**src/rtl/dmem_store_buffer.sv**
```systemverilog
// dmem_store_buffer: posted-write FIFO between the CPU data port and a slow RAM, with youngest-match load forwarding.
// Define STBUF_COALESCE_EN to merge stores into matching pending (not in-flight) entries.
module dmem_store_buffer #(
  parameter int DEPTH = 4
) (
  input  logic        clock,
  input  logic        reset,
  input  logic [31:0] cpu_addr,
  input  logic [31:0] cpu_wdata,
  input  logic        cpu_wmem,
  input  logic        cpu_rmem,
  output logic [31:0] cpu_rdata,
  output logic        stall,
  output logic        sb_empty,
  output logic [31:0] mem_raddr,
  input  logic [31:0] mem_rdata,
  output logic        mem_req,
  output logic [31:0] mem_waddr,
  output logic [31:0] mem_wdata,
  input  logic        mem_ack
);
  localparam int AW = $clog2(DEPTH);
`ifdef STBUF_COALESCE_EN
  localparam logic COAL = 1'b1;
`else
  localparam logic COAL = 1'b0;
`endif
  typedef enum logic {IDLE, BUSY} state_t;
  state_t        r_state, w_state_nxt;
  logic [29:0]   r_addr [DEPTH];
  logic [31:0]   r_data [DEPTH];
  logic [AW-1:0] r_head, r_tail, w_idx, w_co_idx;
  logic [AW:0]   r_count, w_count_nxt;
  logic [31:0]   w_fwd_data;
  logic          w_co_hit, w_coal, w_push, w_pop, w_unused_lo;
  // Walk oldest to youngest so the last match is the youngest one.
  always_comb begin
    w_idx = r_head;
    w_fwd_data = mem_rdata;
    w_co_hit = 1'b0;
    w_co_idx = r_head;
    for (int i = 0; i < DEPTH; i++) begin
      w_idx = r_head + AW'(i);
      if ((AW+1)'(i) < r_count && r_addr[w_idx] == cpu_addr[31:2]) begin
        w_fwd_data = r_data[w_idx];
        if (!(i == 0 && r_state == BUSY)) begin
          w_co_hit = 1'b1;
          w_co_idx = w_idx;
        end
      end
    end
  end
  assign w_coal      = COAL & cpu_wmem & w_co_hit;
  assign stall       = cpu_wmem & (r_count == (AW+1)'(DEPTH)) & ~w_coal;
  assign w_push      = cpu_wmem & ~stall & ~w_coal;
  assign w_pop       = (r_state == BUSY) & mem_ack;
  assign w_count_nxt = r_count + (AW+1)'(w_push) - (AW+1)'(w_pop);
  assign cpu_rdata   = (cpu_rmem & ~cpu_wmem) ? w_fwd_data : mem_rdata;
  assign mem_raddr   = {cpu_addr[31:2], 2'b00};
  assign mem_waddr   = {r_addr[r_head], 2'b00};
  assign mem_wdata   = r_data[r_head];
  assign mem_req     = (r_state == BUSY);
  assign sb_empty    = (r_count == '0);
  assign w_unused_lo = &{1'b0, cpu_addr[1:0]};
  always_comb begin
    w_state_nxt = r_state;
    w_state_nxt = (r_state == IDLE) ? ((r_count != '0) ? BUSY : IDLE)
                                    : ((w_pop && w_count_nxt == '0) ? IDLE : BUSY);
  end
  always_ff @(posedge clock or posedge reset) begin
    if (reset) begin
      r_state <= IDLE;
      r_head  <= '0;
      r_tail  <= '0;
      r_count <= '0;
      for (int i = 0; i < DEPTH; i++) begin
        r_addr[i] <= '0;
        r_data[i] <= '0;
      end
    end else begin
      r_state <= w_state_nxt;
      r_count <= w_count_nxt;
      if (w_push) begin
        r_addr[r_tail] <= cpu_addr[31:2];
        r_data[r_tail] <= cpu_wdata;
        r_tail         <= r_tail + AW'(1);
      end
      if (w_coal) r_data[w_co_idx] <= cpu_wdata;
      if (w_pop) r_head <= r_head + AW'(1);
    end
  end
endmodule

```
**config.mk**
```make
export PLATFORM = ihp-sg13g2
export DESIGN_NAME = dmem_store_buffer
export DESIGN_NICKNAME = d
export VERILOG_FILES = /design/src/rtl/dmem_store_buffer.sv
export SDC_FILE = /design/constraint.sdc
export NUM_CORES = 1
export LEC_CHECK = 0
export BUFFER_PORTS_ARGS = -buffer_cell sg13g2_buf_2
export CAP_MARGIN = 5
export CORE_MARGIN = 18
export CORE_UTILIZATION = 60
export DETAILED_ROUTE_END_ITERATION = 8
export PLACE_DENSITY = 0.81
export SLEW_MARGIN = 20
export SYNTH_ARGS = -nofsm -noshare
export SYNTH_HDL_FRONTEND = slang
export SYNTH_SLANG_ARGS = --single-unit
```
**constraint.sdc**
```tcl
create_clock -name clock -period 6.27 [get_ports clock]
set_input_delay 0.627 -clock clock [delete_from_list [all_inputs] [get_ports clock]]
set_output_delay 0.627 -clock clock [all_outputs]
set_load 0.03 [all_outputs]
```
==> metrics.md, run 1 <==
| Metric | Value |
|---|---|
| DRT Pass-1 Iters | 6 |
| Most frequent cells after synthesis | mux2_1, buf_1, dfrbpq_1 |
| FF-to-FF End | r_addr[96]$_DFFE_PP0P_ |
| Max IR drop VDD | 4.72 mV |
| Mapped Cells | 2279 |
| Storage cell area | 12500 sq um |
| CP max FO | 8 |
| Gr usage total | 13.9% |
| Crit. End Element | output port |
| Reg2reg start | r_count[1]$_DFF_PP0_ |
| Finished Cell Area | 41500 sq um |
| Leading post-synthesis cells by cell area | dfrbpq_1, mux2_1, mux4_1 |
| Longest Clk Path Bufs | 3 |
| Synth Cell Area | 39100 sq um |
| Die W | 291 um |
| Metal2 Routed Length | 44.4 mm |
| Nets | 2574 |
| Final WS setup | 1.39 ns |
| Cell with the most instances after synthesis | mux2_1 |
| CTS buffer count | 41 |
| Post-place instance area | 39800 sq um |
| Setup repair after global routing missed its margin | no |
| Post-CTS setup buffers | 0 |
| Worst-Skew Late Latency | 0.31 ns |
| Core region area | 64600 sq um |
| Number of gates resized after cts | 0 |
| First-pass GRT wire length | 139 mm |
| GR Overflow Total | 0 |
| Hold Path Cell Cnt | 2 |
| HP Start | r_addr[73]$_DFFE_PP0P_ |
| R2r worst-path depth | 9 |
| Post-synth cell types | 38 |
| Share of power burned in registers | 35.0% |
| Comb pwr share | 53.1% |
| Worst EP arrival | 4.26 ns |
| Final worst path period share | 77.9% |
| Initial Util | 60.6% |
| Via count | 19300 |
| Final Hold Violating Endpoints | 0 |
| Filler cells | 3094 |
| Share of layout cells above drive strength 1 | 12.1% |
| Synth Register Bits | 256 |
| Sequential-to-total area share from yosys stat | 32.1% |
| Status | completed |
| Ant diodes | 0 |
| Leakage | 1730 nW |
| Clock root buffer master | buf_8 |
| Final setup viols | 0 |
| Post-synth top area share | 32.1% |
| Flop-to-flop setup slack | 3.73 ns |
| Max-fanout violation count | 0 |
| Ys Warns | 1 |
| Metal3 WL | 39.8 mm |
| Avg WL per Cell | 37.5 um |
| Worst-path clk slew | 0.03 ns |
| Clock Skews | 0.0156 ns |
| Initial DRC count | 1856 |
| Largest net degree at the start of global routing | 9 |
| # IOs | 232 |
| CP startpoint kind | register |
| Sw Pwr | 4.07 mW |
| Die height | 291 um |
| TritonCTS clock tree | done |
| Setup_tns | 0 ns |
| Gp weighted congestion | 0.613 |
| Final WL | 92.6 mm |
| Non-Filler Instances | 2471 |
| Vias in the first global route | 18700 |
| Worst slew margin | 67.7% |
| Via-to-Cell Ratio | 7.80 |
| Die area | 84800 sq um |
| Port Buffers | 225 |
| Std cell rows | 67 |
| CTS Sinks | 256 |
| DP HPWL | 73.7 mm |
| Post-route ant nets | 0 |
| Fin crit period | 4.88 ns |
| Routed length on Metal4 | 8.17 mm |
| Leading area contributor after synthesis | dfrbpq_1 |
| Hold Buf Count CTS | 0 |
| Fmax | 0.205 GHz |
| Area of the multi-input gates | 22700 sq um |
| Worst path required time | 5.64 ns |
| Most used flip-flop cell after synthesis | dfrbpq_1 |
| Slew at the pin with the worst max-slew slack | 0.809 ns |
| Clock Power Share | 12.0% |
| Int Power | 7.07 mW |
| Max-cap viol count | 0 |
| CTS H-tree lvls | 3 |
| Max-slew violation count | 0 |
| Sw Ratio | 36.5% |
| Area grow syn2layout | 6.05% |
| Tap Count | 0 |
| Critical path class | register to output port |
| PwrDens | 269 nW/um^2 |
| DRC | 0 |
| Final hold slack | 0.303 ns |
| Hold endpoint | r_addr[73]$_DFFE_PP0P_ |
| Pre-CTS WS | 1.75 ns |
| Antenna violations before repair | 0 |
| Synth Area per Inst | 17.2 sq um |
| Number of instances in the placed design | 2430 |
| Hold Crit Class | register to register |
-- critical path, cell delays in order, from the launching register on --
cell and delay, ns:
dfrbpq_1 0.30, buf_1 0.20, buf_1 0.24, buf_1 0.23, buf_1 0.25, buf_1 0.24
mux4_1 0.30, xnor2_1 0.08, nand4_1 0.22, or4_1 0.26, a21oi_2 0.27, nand3_1 0.53
buf_1 0.27, buf_1 0.19, nand2_1 0.07, nor3_1 0.05, or3_1 0.15, buf_2 0.11
-- per-layer routing --
metal   vias up  GRT usage, %  part of all wire, %
Metal5        -        0.0404                 0.25
Metal4       39          1.33                  8.8
Metal3     1121          21.1                   43
Metal2     9149          34.7                   48
Metal1     8966             -                    -
-- cells by family after synthesis --
logic type | count (synthesis) | synth area share (%)
AO/OA/AOI/OAI | 265 | 7.10
XOR/XNOR | 81 | 3.01
buffers and inverters | 423 | 9.73
flip-flops | 256 | 32.1
multiplexers | 523 | 29.9
other | 1 | 0.0186
AND/OR/NAND/NOR | 730 | 18.1
-- layout make-up --
type                       instances  area share [%]
inverter                          41           0.547
timing repair buffer             530            10.3
clock buffer                      41            4.01
sequential                       256            30.3
multi-input combinational       1599            54.9
tie                                4          0.0700
-- power groups by stage --
stage               registers, mW  logic, mW  clock network [mW]
floorplan                    3.56       4.90                   0
global placement             3.81       5.67                   0
detailed placement           3.88       5.79                   0
CTS                          3.88       5.84                1.33
global route                 3.97       6.25                1.39
finish                       3.90       5.92                1.34
-- state kept, by name (all words and copies together) (netlist names) --
signal	cells
r_count	3
r_addr	120
r_tail	2
r_head	2
mem_req	1
r_data	128
-- cell usage in the layout (no fill, tap or decap), drive strengths merged, types with 46 or more instances in the layout --
cell type	Yosys	layout
a21oi	46	46
buf	382	571
dfrbpq	256	256
mux2	412	412
mux4	111	111
nand2	157	157
nand3	65	65
nand4	107	107
nor2	53	53
nor3	79	79
nor4	53	53
o21ai	148	148
xnor2	75	75
-- stage by stage --
stage          power, mW  utilization [%]
2_1_floorplan       8.46                -
3_3_place_gp        9.48             61.6
3_5_place_dp        9.67             61.6
4_1_cts             11.0             64.2
5_1_grt             11.6             64.2
6_report            11.1             64.2
-- how the worst max path moves through the flow --
| stage | from | end | slack (ns) | cells after the start |
|---|---|---|---|---|
| finish | r_head[1]$_DFFE_PP0P_ | cpu_rdata[9] | 1.39 | 17 |
| global route | r_head[1]$_DFFE_PP0P_ | cpu_rdata[9] | 1.08 | 17 |
| CTS | r_head[1]$_DFFE_PP0P_ | cpu_rdata[9] | 1.40 | 17 |
| detailed placement | r_head[1]$_DFFE_PP0P_ | cpu_rdata[9] | 1.75 | 17 |
| global placement | r_head[1]$_DFFE_PP0P_ | cpu_rdata[4] | 1.90 | 17 |
| floorplan | reset | mem_req$_DFF_PP0_ | 1.11 | 1 |
Note: power is estimated with default switching activity, not from simulation.
==> run 2: changes to the inputs <==
==> constraint.sdc (replaced) <==
create_clock -name clock -period 4.6 [get_ports clock]
set_input_delay 0.46 -clock clock [delete_from_list [all_inputs] [get_ports clock]]
set_output_delay 0.46 -clock clock [all_outputs]
set_load 0.03 [all_outputs]
==> run 2 against run 1 <==
Effect of this change: core utilization increased by 0.082 points; first-iteration DRC count is 0.22% higher; final area grew 0.13%; critical path type unchanged; largest power group unchanged.
==> metrics.md, run 2 (synthesized netlist as in run 1, its figures left out) <==
| Metric | Value |
|---|---|
| Tap Count | 0 |
| Final WL | 92.3 mm |
| Initial DRC count | 1860 |
| GR Overflow Total | 0 |
| Via count | 19300 |
| Post-route ant nets | 0 |
| Clock root buffer master | buf_8 |
| Gp weighted congestion | 0.631 |
| Core region area | 64600 sq um |
| Initial Util | 60.6% |
| GRT Max-Usage Layer | Metal2 |
| Die area | 84800 sq um |
| Final hold slack | 0.299 ns |
| Hold Path Cell Cnt | 2 |
| Post-CTS setup buffers | 0 |
| Final worst path period share | 91.7% |
| R2r worst-path depth | 9 |
| Leakage | 1730 nW |
| Critical path class | register to output port |
| Worst-Skew Late Latency | 0.30 ns |
| Ant diodes | 0 |
| Worst EP arrival | 3.76 ns |
| Metal3 usage | 20.8% |
| Avg WL per Cell | 37.3 um |
| Metal2 Routed Length | 44.0 mm |
| PwrDens | 366 nW/um^2 |
| Largest reg by FF count | r_data |
| Max-cap viol count | 0 |
| Vias in the first global route | 18800 |
| Area grow syn2layout | 6.19% |
| Commonest non-fill, non-tap cells in the layout | mux2_1, buf_1, dfrbpq_1, buf_2, nand2_1 |
| Biggest regs | r_data (128), r_addr (120), r_count (3) |
| Number of gates resized after cts | 0 |
| Nets | 2578 |
| Routed length on Metal4 | 8.42 mm |
| Final setup viols | 0 |
| Status | completed |
| First-pass GRT wire length | 139 mm |
| Gr usage total | 13.8% |
| Grt Metal2 use | 34.3% |
| Number of flip-flops in the largest register | 128 |
| Commonest non-fill, non-tap cell in the layout | mux2_1 |
| Std cell rows | 67 |
| Via-to-Cell Ratio | 7.78 |
| Crit. End Element | output port |
| Worst path required time | 4.14 ns |
| Worst-path clk slew | 0.02 ns |
| Metal3 WL | 39.3 mm |
| CP startpoint kind | register |
| Final Hold Violating Endpoints | 0 |
| Clock Skews | 0.00754 ns |
| DRC | 0 |
| Die height | 291 um |
| DRT Pass-1 Iters | 5 |
| CTS buffer count | 41 |
| Setup repair after global routing missed its margin | no |
| Max-fanout violation count | 0 |
| CTS Sinks | 256 |
| # IOs | 232 |
| Worst slew margin | 69.3% |
| Slew at the pin with the worst max-slew slack | 0.770 ns |
| Hold Crit Class | register to register |
| Metal4 Use GR | 1.53% |
| Share of layout cells above drive strength 1 | 12.4% |
| Antenna violations before repair | 0 |
| CP max FO | 8 |
| Port Buffers | 225 |
| Largest net degree at the start of global routing | 9 |
| Die W | 291 um |
| CTS H-tree lvls | 3 |
| Hold Buf Count CTS | 0 |
| TritonCTS clock tree | done |
| Max-slew violation count | 0 |
| Longest Clk Path Bufs | 3 |
| Setup_tns | 0 ns |
| DP HPWL | 74.8 mm |
| Fin crit period | 4.22 ns |
| Fmax | 0.237 GHz |
| Max IR drop VDD | 6.62 mV |
-- run 2: worst paths after layout --
path / end / from / slack, ns
max: cpu_rdata[24] / r_head[0]$_DFFE_PP0P_ / 0.38
min: r_addr[43]$_DFFE_PP0P_ / r_addr[43]$_DFFE_PP0P_ / 0.30
max reg2reg: r_addr[99]$_DFFE_PP0P_ / r_count[1]$_DFF_PP0_ / 2.10
min reg2reg: r_addr[43]$_DFFE_PP0P_ / r_addr[43]$_DFFE_PP0P_ / 0.30
max in group asynchronous: r_data[122]$_DFFE_PP0P_ / reset / 2.91
min in group asynchronous: r_data[105]$_DFFE_PP0P_ / reset / 0.46
-- run 2: critical path, stage by stage (launching register included) --
cell	delay, ns
dfrbpq_1	0.34
buf_1	0.27
buf_2	0.22
buf_1	0.25
mux4_1	0.29
xnor2_1	0.22
and4_1	0.21
and4_1	0.19
nand4_1	0.55
and3_2	0.33
buf_1	0.15
a221oi_1	0.19
or3_1	0.13
buf_2	0.11
-- run 2: metrics by stage --
stage                     util, %  setup slack [ns]  instance area (sq um)  cells  total power [mW]
after CTS                    64.3             0.426                  41500   2475              15.1
after floorplan                 -              1.74                  39100   2282              11.5
after detailed placement     61.7             0.782                  39800   2434              13.2
after global placement       61.7             0.858                  39800   2434              12.9
after global routing         64.3             0.131                  41500   2475              15.8
final                        64.3             0.380                  41500   2475              15.2
-- run 2: cell type report --
| type | count | area [sq um] |
|---|---|---|
| Fill cell | 3055 | 23000 |
| Multi-Input combinational cell | 1599 | 22700 |
| Sequential cell | 256 | 12500 |
| Timing Repair Buffer | 534 | 4310 |
| Clock buffer | 41 | 1660 |
| Inverter | 41 | 229 |
| Tie cell | 4 | 29.0 |
-- run 2: per-layer routing --
layer / up-vias / share of wire [%]
Metal5: - / 0.54
Metal2: 9092 / 48
Metal4: 49 / 9.1
Metal1: 8955 / -
Metal3: 1166 / 43
-- run 2: power breakdown --
part	switching [mW]	total (mW)	internal (mW)
sequential	0.793	5.32	4.53
combinational	4.11	8.08	3.97
clock	0.637	1.79	1.15
==> run 3: changes to the inputs <==
==> constraint.sdc (replaced) <==
create_clock -name clock -period 4.1 [get_ports clock]
set_input_delay 0.41 -clock clock [delete_from_list [all_inputs] [get_ports clock]]
set_output_delay 0.41 -clock clock [all_outputs]
set_load 0.03 [all_outputs]
==> run 3 against run 2 <==
Effect of this change: cell count grew 1.0%; combinational power up 13%; via count increased by 1.4%; hold slack gained 0.0017 ns; largest cell class unchanged; critical endpoint is now cpu_rdata[9]; routed wire length up 1.6%; flip-flop and latch count is the same.
==> metrics.md, run 3 (synthesized netlist as in run 1, its figures left out) <==
| Metric | Value |
|---|---|
| Status | completed |
| Core region area | 64600 sq um |
| DRC | 0 |
| Non-Filler Instances | 2500 |
| # IOs | 232 |
| First-pass GRT wire length | 141 mm |
| Via-to-Cell Ratio | 7.81 |
| Max-fanout violation count | 0 |
| Port Buffers | 225 |
| CP max FO | 8 |
| CTS Sinks | 256 |
| Hold Path Cell Cnt | 2 |
| Worst EP arrival | 3.46 ns |
| Area grow syn2layout | 6.83% |
| CTS H-tree lvls | 3 |
| Core Util, Final | 64.7% |
| Share of layout cells above drive strength 1 | 13.1% |
| Tap Count | 0 |
| Fmax | 0.259 GHz |
| Final Hold Violating Endpoints | 0 |
| Largest net degree at the start of global routing | 9 |
| Crit. End Element | output port |
| Filler cells | 3089 |
| Initial Util | 60.6% |
| Setup repair after global routing missed its margin | no |
| Fin crit period | 3.87 ns |
| Vias in the first global route | 18800 |
| Max-slew violation count | 0 |
| Max-cap viol count | 0 |
| Via count | 19500 |
| DP HPWL | 74.8 mm |
| Max IR drop VDD | 5.94 mV |
| Slew at the pin with the worst max-slew slack | 0.752 ns |
| Final WL | 93.7 mm |
| Number of instances in the placed design | 2454 |
| Hold Crit Class | register to register |
| Initial DRC count | 1693 |
| Leakage | 1720 nW |
| CTS buffer count | 41 |
| Antenna violations before repair | 0 |
| Commonest non-fill, non-tap cells in the layout | mux2_1, buf_1, dfrbpq_1, buf_2, nand2_1 |
| Longest Clk Path Bufs | 3 |
| Worst slew margin | 70.0% |
| Largest reg by FF count | r_data |
| Hold Buf Count CTS | 0 |
| Avg WL per Cell | 37.5 um |
| Reg2reg start | r_count[0]$_DFF_PP0_ |
| CP startpoint kind | register |
| FF-to-FF End | r_addr[103]$_DFFE_PP0P_ |
| Setup_tns | 0 ns |
| Final setup viols | 0 |
| Commonest non-fill, non-tap cell in the layout | mux2_1 |
| Die area | 84800 sq um |
| TritonCTS clock tree | done |
| R2r worst-path depth | 8 |
| Critical path class | register to output port |
| Clock root buffer master | buf_8 |
| Post-route ant nets | 0 |
| Gr usage total | 14.1% |
| Hold endpoint | r_addr[85]$_DFFE_PP0P_ |
| PwrDens | 410 nW/um^2 |
| Nets | 2603 |
| DRT Pass-1 Iters | 5 |
| Gp weighted congestion | 0.606 |
| Worst-Skew Late Latency | 0.31 ns |
| Final WS setup | 0.234 ns |
| Die W | 291 um |
| Worst-path clk slew | 0.03 ns |
| Clock Skews | 0.0169 ns |
| Die height | 291 um |
| Final worst path period share | 94.3% |
| Flop-to-flop setup slack | 1.68 ns |
| Ant diodes | 0 |
| Biggest regs | r_data (128), r_addr (120), r_count (3) |
| Std cell rows | 67 |
| Number of flip-flops in the largest register | 128 |
| GR Overflow Total | 0 |
| Pre-CTS WS | 0.517 ns |
| HP Start | r_addr[85]$_DFFE_PP0P_ |
| Worst path required time | 3.69 ns |
[run 3: final cells by class]
cell class / count / area (sq um) / share of cell area (%)
flip-flops and latches: 256 / 12500 / 30.0
tie cells: 4 / 29.0 / 0.0695
multi-input cells: 1599 / 22700 / 54.5
repair buffers: 559 / 4560 / 10.9
clock buffers: 41 / 1660 / 3.98
inverters: 41 / 229 / 0.547
[run 3: worst max-delay path, stage by stage (launching register included)]
cell and delay (ns):
dfrbpq_1 0.32, buf_4 0.20, buf_1 0.17, buf_1 0.24, mux2_1 0.21, xnor2_1 0.17
a221oi_1 0.20, nor4_2 0.26, nand4_1 0.17, buf_4 0.13, or4_2 0.36, buf_1 0.19
a21o_1 0.16, a221oi_1 0.12, or3_1 0.12, buf_2 0.11
[run 3: metrics by stage]
| step | instance area (sq um) | power, mW | hold slack [ns] |
|---|---|---|---|
| 3_3_place_gp | 40000 | 14.6 | 0.284 |
| 5_1_grt | 41800 | 17.9 | 0.264 |
| 4_1_cts | 41700 | 17.0 | 0.278 |
| 6_report | 41800 | 17.1 | 0.301 |
| 2_1_floorplan | 39100 | 12.9 | 0.272 |
| 3_5_place_dp | 40000 | 14.8 | 0.286 |
[run 3: worst max-delay path by stage]
stage                                startpoint           endpoint  slack (ns)
after floorplan                           reset  mem_req$_DFF_PP0_        1.29
after global placement    r_head[1]$_DFFE_PP0P_      cpu_rdata[23]        0.64
after detailed placement  r_head[1]$_DFFE_PP0P_       cpu_rdata[9]        0.52
after CTS                 r_head[1]$_DFFE_PP0P_       cpu_rdata[9]        0.14
after global routing      r_head[1]$_DFFE_PP0P_       cpu_rdata[6]        0.01
final                     r_head[1]$_DFFE_PP0P_       cpu_rdata[9]        0.23
[run 3: report_power, final]
part | switching (mW) | total, mW | internal (mW)
clock network | 0.743 | 2.04 | 1.29
registers | 0.874 | 5.95 | 5.08
logic | 4.63 | 9.13 | 4.49
[run 3: repair_timing]
| item | in CTS | in global routing |
|---|---|---|
| endpoints found under the setup margin | 0 | 28 |
| setup buffers | 0 | 5 |
| resized for setup | 0 | 4 |
[run 3: metal layers]
metal   track usage, %  up-vias  wire length, um
Metal1               -     9003                -
Metal2            34.6     9213            44000
Metal3            21.2     1258            39900
Metal4            1.87       49             9150
Metal5           0.125        -              595
